`src/rtl/stack_pop_controller.sv`:
```
// Read-side stack sequencer: pops 1/2/3 16-bit words above SP for POP/RET/RTI,
// reassembles PC and flags, and reports the post-pop SP.
module stack_pop_controller #(
    parameter int DATA_W = 16,
    parameter int ADDR_W = 11,
    parameter int SP_W   = 32,
    parameter int PC_W   = 32
) (
    input  logic              clk,
    input  logic              reset,
    input  logic              pop_req,
    input  logic [1:0]        pop_kind,
    input  logic              flush,
    input  logic [SP_W-1:0]   sp_in,
    input  logic [DATA_W-1:0] mem_rdata,
    output logic              pop_ready,
    output logic              mem_read_en,
    output logic [ADDR_W-1:0] mem_address,
    output logic              done,
    output logic              pop_error,
    output logic [DATA_W-1:0] pop_data,
    output logic [PC_W-1:0]   pc_out,
    output logic [2:0]        flags_out,
    output logic [SP_W-1:0]   sp_out
);

    localparam logic [SP_W-1:0] SP_TOP = {{(SP_W-ADDR_W){1'b0}}, {ADDR_W{1'b1}}};
    localparam logic [SP_W-1:0] SP_ONE = SP_W'(1);

    localparam logic [1:0] KIND_POP = 2'b00;
    localparam logic [1:0] KIND_RET = 2'b01;
    localparam logic [1:0] KIND_RTI = 2'b10;

    typedef enum logic [2:0] {
        S_IDLE = 3'd0,
        S_RD0  = 3'd1,
        S_RD1  = 3'd2,
        S_RD2  = 3'd3,
        S_FIN  = 3'd4
    } state_t;

    state_t              state_q, state_d;
    logic [1:0]          kind_q, kind_d;
    logic [SP_W-1:0]     sp_work_q, sp_work_d;
    logic [DATA_W-1:0]   w0_q, w0_d;
    logic [DATA_W-1:0]   w1_q, w1_d;
    logic                done_q, done_d;
    logic                err_q, err_d;
    logic [DATA_W-1:0]   pop_data_q, pop_data_d;
    logic [PC_W-1:0]     pc_q, pc_d;
    logic [2:0]          flags_q, flags_d;
    logic [SP_W-1:0]     sp_out_q, sp_out_d;
    logic [SP_W-1:0]     n_words_s;
    logic                kind_ok_s;

    // Word count of the requested pop; kind 11 has none and is rejected.
    always_comb begin
        n_words_s = SP_W'(0);
        kind_ok_s = 1'b1;
        case (pop_kind)
            KIND_POP: n_words_s = SP_W'(1);
            KIND_RET: n_words_s = SP_W'(2);
            KIND_RTI: n_words_s = SP_W'(3);
            default:  kind_ok_s = 1'b0;
        endcase
    end

    // Next-state and result computation; flush overrides everything but reset.
    always_comb begin
        state_d    = state_q;
        kind_d     = kind_q;
        sp_work_d  = sp_work_q;
        w0_d       = w0_q;
        w1_d       = w1_q;
        done_d     = 1'b0;
        err_d      = 1'b0;
        pop_data_d = pop_data_q;
        pc_d       = pc_q;
        flags_d    = flags_q;
        sp_out_d   = sp_out_q;
        if (flush) begin
            state_d = S_IDLE;
        end else begin
            case (state_q)
                S_IDLE: begin
                    if (pop_req) begin
                        // Subtraction form keeps the check free of wrap for any sp_in <= SP_TOP.
                        if (!kind_ok_s || ((SP_TOP - sp_in) < n_words_s)) begin
                            err_d = 1'b1;
                        end else begin
                            kind_d    = pop_kind;
                            sp_work_d = sp_in + SP_ONE;
                            state_d   = S_RD0;
                        end
                    end else begin
                        state_d = S_IDLE;
                    end
                end
                S_RD0: begin
                    sp_work_d = sp_work_q + SP_ONE;
                    state_d   = (kind_q == KIND_POP) ? S_FIN : S_RD1;
                end
                S_RD1: begin
                    w0_d      = mem_rdata;
                    sp_work_d = sp_work_q + SP_ONE;
                    state_d   = (kind_q == KIND_RTI) ? S_RD2 : S_FIN;
                end
                S_RD2: begin
                    w1_d      = mem_rdata;
                    sp_work_d = sp_work_q + SP_ONE;
                    state_d   = S_FIN;
                end
                S_FIN: begin
                    case (kind_q)
                        KIND_POP: pop_data_d = mem_rdata;
                        KIND_RET: pc_d = {mem_rdata, w0_q};
                        KIND_RTI: begin
                            pc_d    = {mem_rdata, w1_q};
                            flags_d = w0_q[2:0];
                        end
                        default: pop_data_d = pop_data_q;
                    endcase
                    // sp_work has already stepped one past the last word read.
                    sp_out_d = sp_work_q - SP_ONE;
                    done_d   = 1'b1;
                    state_d  = S_IDLE;
                end
                default: state_d = S_IDLE;
            endcase
        end
    end

    // State and output registers.
    always_ff @(posedge clk or posedge reset) begin
        if (reset) begin
            state_q    <= S_IDLE;
            kind_q     <= 2'b00;
            sp_work_q  <= '0;
            w0_q       <= '0;
            w1_q       <= '0;
            done_q     <= 1'b0;
            err_q      <= 1'b0;
            pop_data_q <= '0;
            pc_q       <= '0;
            flags_q    <= 3'b000;
            sp_out_q   <= '0;
        end else begin
            state_q    <= state_d;
            kind_q     <= kind_d;
            sp_work_q  <= sp_work_d;
            w0_q       <= w0_d;
            w1_q       <= w1_d;
            done_q     <= done_d;
            err_q      <= err_d;
            pop_data_q <= pop_data_d;
            pc_q       <= pc_d;
            flags_q    <= flags_d;
            sp_out_q   <= sp_out_d;
        end
    end

    assign pop_ready   = (state_q == S_IDLE);
    assign mem_read_en = (state_q == S_RD0) || (state_q == S_RD1) || (state_q == S_RD2);
    assign mem_address = sp_work_q[ADDR_W-1:0];
    assign done        = done_q;
    assign pop_error   = err_q;
    assign pop_data    = pop_data_q;
    assign pc_out      = pc_q;
    assign flags_out   = flags_q;
    assign sp_out      = sp_out_q;

endmodule

```
`config.mk`:
```
export PLATFORM = ihp-sg13g2
export DESIGN_NAME = stack_pop_controller
export DESIGN_NICKNAME = d
export VERILOG_FILES = /design/src/rtl/stack_pop_controller.sv
export SDC_FILE = /design/constraint.sdc
export NUM_CORES = 1
export LEC_CHECK = 0
export BUFFER_PORTS_ARGS = -buffer_cell sg13g2_buf_2
export CAP_MARGIN = 30
export CELL_PAD_IN_SITES_DETAIL_PLACEMENT = 0
export CELL_PAD_IN_SITES_GLOBAL_PLACEMENT = 2
export CORE_UTILIZATION = 42
export CTS_BUF_LIST = sg13g2_buf_4 sg13g2_buf_8
export DETAILED_ROUTE_END_ITERATION = 8
export GPL_TIMING_DRIVEN = 0
export HOLD_SLACK_MARGIN = 0.05
export PLACE_DENSITY_LB_ADDON = 0.15
export SLEW_MARGIN = 10
export SYNTH_ARGS = -nofsm -noshare
export SYNTH_HDL_FRONTEND = slang
export SYNTH_SLANG_ARGS = --single-unit
```
`constraint.sdc`:
```
create_clock -name clk -period 9.2 [get_ports clk]
set_clock_uncertainty 0.15 [all_clocks]
set_input_delay 0.92 -clock clk [delete_from_list [all_inputs] [get_ports clk]]
set_output_delay 0.92 -clock clk [all_outputs]
set_load 0.01 [all_outputs]
```
==> results of run 1 <==
[logic make-up after synthesis]
kind of cell / Yosys count / share of synthesized area (%)
and+or+nand+nor: 306 / 18.03
xor gates and xnor gates: 29 / 2.743
buffers and inverters: 129 / 6.870
DFF: 154 / 49.16
muxes: 83 / 9.814
AOI/OAI and AO/OA: 214 / 13.38
[critical path, stage by stage (launching register included)]
cell	delay, ps
dfrbpq_1	170
buf_4	80
or3_1	150
buf_4	110
inv_4	50
buf_8	70
buf_1	200
buf_2	160
buf_1	220
buf_2	160
buf_1	250
buf_1	210
buf_1	270
buf_2	160
[Yosys cell counts]
library cell / n
nor2_2: 1
a21o_1: 8
xnor2_1: 22
nor4_2: 4
o21ai_1: 103
nor4_1: 9
buf_1: 69
nand3_1: 29
buf_4: 12
dfrbpq_1: 154
inv_1: 24
and3_1: 3
xor2_1: 7
nand2_1: 89
buf_8: 2
inv_4: 1
nor2b_1: 16
and2_1: 23
or3_1: 6
a22oi_1: 22
nand3b_1: 8
and4_1: 8
a21oi_1: 73
or4_1: 7
or2_1: 9
nand2b_1: 8
nor3_1: 9
nand4_1: 14
a221oi_1: 8
buf_2: 21
nand2_2: 3
mux2_1: 83
nor3_2: 2
nor2_1: 58
[layer usage]
metal / GRT usage [%] / vias up / share of wire, %
Metal4: 0 / 0 / 2.5
Metal5: 0 / - / 0
Metal3: 16.26 / 136 / 45
Metal1: - / 3826 / -
Metal2: 24.81 / 3462 / 53
[where the power goes]
part | total (mW) | internal, mW | switching, mW
clock | 0.607 | 0.391 | 0.214
sequential | 1.37 | 1.28 | 0.0877
combinational | 0.986 | 0.407 | 0.579
total | 2.96 | 2.08 | 0.881
[final timing paths]
path,to,slack [ps]
min in group asynchronous,w1_q[6]$_DFFE_PP0P_,1010
worst min-delay path,pc_out[13]$_DFFE_PP0P_,130
max in group asynchronous,sp_out[31]$_DFFE_PP0P_,7340
worst max-delay path,pop_ready,5550
worst min register to register,pc_out[13]$_DFFE_PP0P_,130
worst max register to register,sp_work_q[27]$_DFFE_PP0P_,6490
[registers in the layout, summed over array words and instances, names as in the netlist]
name and flops:
pc_out 32, sp_out 32, sp_work_q 32, pop_data 16, w0_q 16, w1_q 16
flags_out 3, state_q 3, kind_q 2, done 1, pop_error 1
[cell usage in the layout (no fill, tap or decap), drive strengths merged, types with 6 or more instances in the layout]
cell,Yosys,routed
or2,9,9
or3,6,6
and2,23,23
nor2,59,59
or4,7,7
a22oi,22,22
a21oi,73,73
inv,25,31
nor3,11,11
xnor2,22,22
xor2,7,7
nand4,14,14
a21o,8,8
nand2b,8,8
a221oi,8,8
mux2,83,83
nand3,29,29
nor2b,16,16
buf,104,367
and4,8,8
nand3b,8,8
nand2,92,92
nor4,13,13
dfrbpq,154,154
o21ai,103,103
[metrics by stage]
stage	total power [mW]	hold slack (ps)	instances	utilization (%)	setup WS, ps
6_report	2.965	130.0	1184	50.94	5546
4_1_cts	2.980	132.9	1184	50.94	5582
3_3_place_gp	2.329	121.2	1057	46.19	4087
3_5_place_dp	2.370	125.0	1129	47.64	5921
5_1_grt	3.128	139.8	1184	50.94	5337
2_1_floorplan	1.962	136.1	915	-	5299
[final cells by class]
| class | instances | area (sq um) |
|---|---|---|
| clock buffers | 49 | 1156 |
| plain buffers | 104 | 912.6 |
| clock inverters | 6 | 32.66 |
| inverters | 25 | 141.5 |
| repair buffers | 214 | 1811 |
| multi-input cells | 632 | 6748 |
| flip-flops and latches | 154 | 7544 |
| fillers | 2112 | 17670 |
==> flow_summary.json, run 1 <==
{
  "hold_violations": 0,
  "gp_congestion": 0.4888,
  "relSlewSlack_pct": 86.49,
  "antenna_found_initial": 0,
  "ant_nets": 0,
  "yosysUniqueCellTypes": 34,
  "reg2reg_depth": 15,
  "portBuffers": 142,
  "synthCells": 915,
  "cts_hold_buf": 0,
  "grt_pass1_wl_um": 57940,
  "end_kind": "primary output",
  "cap_viol_max_count": 0,
  "period_share_pct": 39.71,
  "wl_metal3_um": 17590,
  "regToRegStartpoint": "state_q[1]$_DFFE_PP0P_",
  "crit_arrival_ps": 2580,
  "synth_area_leader_cell": "dfrbpq_1",
  "drt_iter0_markers": 331,
  "wl_metal4_um": 964,
  "avgSynthCellArea_sq_um": 16.77,
  "yosys.area.top_type_share_pct": 49.16,
  "cts_tree": "built",
  "routedLengthmetal2_um": 20650,
  "clkSlewWorstSetupHoldPaths_ps": 30,
  "fin_tns_setup_ps": 0,
  "cts-root-buf": "buf_8",
  "top_level_ports": 152,
  "die_y_um": 226.2,
  "yosys_warnings": 1,
  "post-cts-setup-buffer-count": 0,
  "drv_fanout": 1,
  "rsz0062_at_grt": "no",
  "hold_path_depth": 2,
  "netlist_area_sq_um": 15350,
  "fin_nets": 1234,
  "tapCellCount": 0,
  "violations": "fanout limit",
  "critPathLaunch": "state_q[1]$_DFFE_PP0P_",
  "track_usage_pct": 10.05,
  "gr-total-overflow": 0,
  "ys_ff_latch": 154,
  "cp_max_fo": 8,
  "final_layout_size_suffix_gt1_share_pct": 20.02,
  "grt_max_degree": 17,
  "firstDrtPassIters": 4,
  "crit_type": "register to primary output",
  "synth_fp_nets": 969,
  "hold_start": "pc_out[13]$_DFFE_PP0P_",
  "cts_buffers": 49,
  "critPathLaunchType": "register",
  "slew_violations": 0,
  "cts_buffer_depth": 3,
  "max_slew.worst_pin.slew_ps": 338.7,
  "wl_um": 39210,
  "drt-wirelength-per-cell_um": 33.11,
  "seq_area_frac_synth_pct": 49.16,
  "finalCriticalPeriod_ps": 3654,
  "antennaDiodeCount": 0,
  "max_freq_mhz": 273.7,
  "drc": 0,
  "fin_area_sq_um": 18350,
  "via_per_inst": 6.270,
  "die_w_um": 226.2,
  "core-area_sq_um": 36020,
  "peakVddDrop_uv": 2165,
  "hp-class": "register to register",
  "setup_viol": 0,
  "clk_latency_ps": 310,
  "status": "finished, violations left",
  "dp_hpwl_um": 30620,
  "cts_max_level": 5,
  "synthTopCellsByArea": "dfrbpq_1 49%, mux2_1 9.8%, o21ai_1 6.1%",
  "fp-row-count": 50,
  "p_per_area_nw_per_um2": 161.6,
  "worstPathRequired_ps": 8130,
  "placed_area_sq_um": 17160,
  "vias": 7424,
  "p_leak_nw": 1207,
  "grt_pass1_vias": 7807,
  "cts_sinks": 154,
  "design.die.area_sq_um": 51140,
  "start_util_pct": 42.61,
  "post_cts_resized": 0,
  "area_growth_pct": 19.54
}
Note: power is estimated with default switching activity, not from simulation.
==> run 2: changes to the inputs <==
- CORE_UTILIZATION: 42 -> 39
- clock period: 9.2 -> 3.8 ns (I/O delays scaled with it)
==> flow_summary.json, run 2 (synthesis gave the netlist of run 1 again) <==
{
  "status": "finished, violations left",
  "violations": "fanout limit",
  "ff2ff_setup_slack_ps": 1150,
  "cts_sinks": 154,
  "period_share_pct": 70.64,
  "grt_max_degree": 17,
  "critPathLaunch": "state_q[0]$_DFFE_PP0P_",
  "worstPathRequired_ps": 3270,
  "critPathLaunchType": "register",
  "clkSlewWorstSetupHoldPaths_ps": 30,
  "core-area_sq_um": 38870,
  "drv_fanout": 1,
  "multi_input_area_sq_um": 6748,
  "end_kind": "primary output",
  "finalPower_mw": 7.171,
  "cts_buffers": 49,
  "fp-row-count": 52,
  "fill_cells": 2358,
  "slew_violations": 0,
  "path_cells": "buf_4 > or3_1 > buf_4 > inv_4 > buf_8 > buf_1 > buf_2 > buf_1 > buf_2 > buf_1 > buf_1 > buf_2",
  "die_y_um": 233.4,
  "max_slew.worst_pin.slew_ps": 325.6,
  "slowest_delay_ps": 230,
  "antennaDiodeCount": 0,
  "firstDrtPassIters": 4,
  "worst_slack_ps": 1116,
  "drt-wirelength-per-cell_um": 33.55,
  "crit_arrival_ps": 2150,
  "fin_tns_setup_ps": 0,
  "reg2reg_depth": 15,
  "tapCellCount": 0,
  "cts_max_level": 5,
  "cp.depth": 12,
  "crit_type": "register to primary output",
  "wl_um": 39660,
  "vias": 7432,
  "dp_hpwl_um": 30820,
  "post-cts-setup-buffer-count": 0,
  "cp_max_fo": 8,
  "place_ws_ps": 1178,
  "layout_common_cells": "163 x buf_2, 154 x dfrbpq_1, 139 x buf_1, 103 x o21ai_1, 89 x nand2_1",
  "crit_path_frequent_cell": "buf_1",
  "top_level_ports": 152,
  "grt_pass1_vias": 7837,
  "fin_nets": 1232,
  "critPathTopFamily": "buffers and inverters",
  "wl_metal3_um": 18250,
  "area_growth_pct": 19.45,
  "hold_violations": 0,
  "hold_start": "sp_out[31]$_DFFE_PP0P_",
  "finalCriticalPeriod_ps": 2684,
  "wl_metal4_um": 1188,
  "cts_tree": "built",
  "hold_path_depth": 2,
  "hold_path_end": "sp_out[31]$_DFFE_PP0P_",
  "post_cts_resized": 0,
  "drt_iter0_markers": 445,
  "gp_congestion": 0.4997,
  "grt_pass1_wl_um": 58630,
  "gr-total-overflow": 0,
  "track_usage_pct": 9.562,
  "drc": 0,
  "cap_viol_max_count": 0,
  "regToRegStartpoint": "state_q[0]$_DFFE_PP0P_",
  "p_leak_nw": 1382,
  "die_w_um": 233.4,
  "routedLengthmetal2_um": 20130,
  "rsz0062_at_grt": "no",
  "design.die.area_sq_um": 54460,
  "max_freq_mhz": 372.5,
  "antenna_found_initial": 0,
  "portBuffers": 142,
  "clk_latency_ps": 310,
  "path_buf_inv": 11,
  "setup_viol": 0,
  "regArea_sq_um": 7544,
  "final_layout_size_suffix_gt1_share_pct": 20.05,
  "relSlewSlack_pct": 87.02,
  "cpMaxStageDelayCell": "buf_1",
  "timing.rr.end": "sp_work_q[9]$_DFFE_PP0P_",
  "cts-root-buf": "buf_8",
  "ant_nets": 0,
  "peakVddDrop_uv": 9286,
  "hp-class": "register to register",
  "layout_commonest_cell": "buf_2",
  "start_util_pct": 39.48,
  "cts_hold_buf": 0,
  "cts_buffer_depth": 3,
  "p_per_area_nw_per_um2": 391.2,
  "via_per_inst": 6.288
}
==> run 2: changes by cell type in the layout (fill, tap and decap cells not counted), sizes merged <==
cell / previous run / this run
buf: 367 / 365
==> run 2: final cells by class <==
| cell class | count | area share (%) |
|---|---|---|
| Clock buffer | 49 | 6.305 |
| Timing Repair Buffer | 212 | 9.799 |
| Multi-Input combinational cell | 632 | 36.81 |
| Sequential cell | 154 | 41.16 |
| Buffer | 104 | 4.979 |
| Clock inverter | 6 | 0.1782 |
| Inverter | 25 | 0.7720 |
==> run 2: routing by layer <==
metal / part of all wire (%) / vias up / track usage (%)
Metal3: 46 / 109 / 15.83
Metal1: - / 3815 / -
Metal4: 3.0 / 6 / 0.07216
Metal5: 0.22 / - / 0.07644
Metal2: 51 / 3502 / 22.97
==> run 2: report_power, final <==
part | internal (mW) | switching (mW)
Combinational | 0.984 | 1.39
Clock | 0.948 | 0.525
Sequential | 3.11 | 0.215
==> run 2: worst min-delay path, delay by kind of cell (launching register included) <==
| family | cells | cell delay, ps |
|---|---|---|
| AOI/OAI and AO/OA | 1 | 40 |
| DFF | 1 | 170 |
| and+or+nand+nor | 1 | 40 |
==> run 2: per-stage QoR <==
step | area [sq um] | cells | util [%] | hold WS [ps]
after floorplan | 15350 | 915 | - | 136.1
after global placement | 16630 | 1057 | 42.79 | 120.6
after detailed placement | 17140 | 1127 | 44.10 | 125.0
after CTS | 18330 | 1182 | 47.16 | 121.0
after global routing | 18330 | 1182 | 47.16 | 93.87
final | 18330 | 1182 | 47.16 | 130.1
==> run 2: how the worst max path moves through the flow <==
stage,to,slack [ps]
2_1_floorplan,done$_DFF_PP0_,440
3_3_place_gp,pop_data[4]$_DFFE_PP0P_,-830
3_5_place_dp,sp_work_q[9]$_DFFE_PP0P_,1180
4_1_cts,pop_ready,1110
5_1_grt,pop_ready,930
6_report,pop_ready,1120
==> run 3: changes to the inputs <==
- clock period: 3.8 -> 2.55 ns (I/O delays scaled with it)
==> flow_summary.json, run 3 (synthesis gave the netlist of run 1 again) <==
{
  "peakVddDrop_uv": 8184,
  "whs_ps": 80.08,
  "critPathTopFamily": "buffers and inverters",
  "tapCellCount": 0,
  "max_freq_mhz": 414.7,
  "hp-class": "input pin to register",
  "critPathLaunchType": "register",
  "placed_area_sq_um": 17170,
  "core-area_sq_um": 38870,
  "clk_latency_ps": 310,
  "max_slew.worst_pin.slew_ps": 358.0,
  "end_kind": "primary output",
  "path_buf_inv": 12,
  "slew_violations": 0,
  "fp-row-count": 52,
  "wl_um": 40150,
  "status": "finished, violations left",
  "slowest_delay_ps": 170,
  "gp_congestion": 0.4891,
  "cts_buffers": 49,
  "antennaDiodeCount": 0,
  "cts_buffer_depth": 3,
  "critPathLaunch": "state_q[0]$_DFFE_PP0P_",
  "drv_fanout": 1,
  "drt_iter0_markers": 346,
  "worstPathRequired_ps": 2140,
  "wl_metal4_um": 878,
  "portBuffers": 142,
  "top_level_ports": 152,
  "cpMaxStageDelayCell": "dfrbpq_1",
  "fin_area_sq_um": 18710,
  "layout_common_cells": "167 x buf_2, 154 x dfrbpq_1, 135 x buf_1, 103 x o21ai_1, 89 x nand2_1",
  "fin_nets": 1255,
  "start_util_pct": 39.48,
  "multi_input_area_sq_um": 6748,
  "cts_max_level": 5,
  "cts_tree": "built",
  "cts_sinks": 154,
  "violations": "fanout limit",
  "grt_pass1_vias": 8051,
  "grt_pass1_wl_um": 59810,
  "drt-wirelength-per-cell_um": 33.32,
  "dp_hpwl_um": 31330,
  "area_growth_pct": 21.92,
  "firstDrtPassIters": 5,
  "via_per_inst": 6.349,
  "finalCriticalPeriod_ps": 2411,
  "die_y_um": 233.4,
  "grt_max_degree": 17,
  "regToRegStartpoint": "state_q[0]$_DFFE_PP0P_",
  "hold_start": "flush",
  "track_usage_pct": 9.671,
  "rsz0062_at_grt": "no",
  "antenna_found_initial": 0,
  "regArea_sq_um": 7544,
  "wl_metal3_um": 18200,
  "ant_nets": 0,
  "p_leak_nw": 1372,
  "period_share_pct": 94.55,
  "routedLengthmetal2_um": 21070,
  "relSlewSlack_pct": 85.72,
  "drc": 0,
  "final_layout_size_suffix_gt1_share_pct": 20.33,
  "vias": 7650,
  "crit_arrival_ps": 2010,
  "crit_type": "register to primary output",
  "cap_viol_max_count": 0,
  "setup_viol": 0,
  "clkSlewWorstSetupHoldPaths_ps": 30,
  "cts-root-buf": "buf_8",
  "path_cells": "buf_4 > or3_1 > buf_4 > inv_4 > buf_8 > buf_2 > buf_2 > buf_4 > buf_2 > buf_4 > buf_2 > buf_4 > buf_2",
  "die_w_um": 233.4,
  "p_per_area_nw_per_um2": 575.9,
  "fill_cells": 2316,
  "cp_max_fo": 8,
  "layout_commonest_cell": "buf_2",
  "gr-total-overflow": 0,
  "design.die.area_sq_um": 54460,
  "hold_violations": 0
}
==> run 3: changes by cell type in the layout (fill, tap and decap cells not counted) <==
cell           delta
inv_1             -1
buf_4             +3
buf_1             -4
inv_2             +1
dlygate4sd3_1    +20
buf_2             +4
==> run 3: tightest hold or removal path, delay by kind of cell <==
| kind | cells | cell delay (ps) |
|---|---|---|
| AND/OR/NAND/NOR | 2 | 180 |
| buffers and inverters | 1 | 60 |
==> run 3: timing repair <==
action,CTS,global route
hold endpoints to repair,67,0
setup endpoints to repair,18,8
hold buffers,20,0
resized for setup,6,4
pin swaps,0,0
setup buffers,0,0
==> run 3: routing by layer <==
metal / vias to the layer above / track usage [%] / part of all wire, %
Metal2: 3638 / 23.77 / 52
Metal3: 135 / 15.71 / 45
Metal1: 3875 / - / -
Metal5: - / 0 / 0.0025
Metal4: 2 / 0.01603 / 2.2
==> run 3: path summary, 6_finish.rpt <==
path / to / slack [ps] / cells past startpoint
setup / recovery: pop_ready / 140 / 13
hold / removal: state_q[2]$_DFFE_PP0P_ / 80 / 3
setup reg to reg: sp_work_q[13]$_DFFE_PP0P_ / 220 / 15
hold reg to reg: sp_out[7]$_DFFE_PP0P_ / 130 / 2
max in group asynchronous: w1_q[15]$_DFFE_PP0P_ / 1280 / 6
min in group asynchronous: pop_data[13]$_DFFE_PP0P_ / 280 / 4
==> run 3: where the power goes <==
group	switching [mW]	internal, mW	total (mW)
Combinational	2.11	1.52	3.63
Clock	0.782	1.41	2.20
Sequential	0.320	4.63	4.95
Total	3.21	7.56	10.8
==> run 3: layout make-up <==
type	count	area share (%)
Buffer	104	4.888
Clock buffer	49	6.177
Clock inverter	6	0.1746
Inverter	25	0.7661
Multi-Input combinational cell	632	36.06
Sequential cell	154	40.32
Timing Repair Buffer	235	11.61
==> run 3: through the flow <==
stage | TNS [ps] | util, % | instances | setup slack (ps) | power, mW
finish | 0 | 48.13 | 1205 | 138.9 | 10.77
global route | 0 | 48.13 | 1205 | 19.56 | 11.36
CTS | 0 | 48.10 | 1205 | 36.69 | 10.83
detailed placement | -2025 | 44.16 | 1130 | -166.6 | 8.575
global placement | -8411 | 42.80 | 1057 | -116.2 | 8.406
floorplan | 0 | - | 915 | 599.5 | 7.059
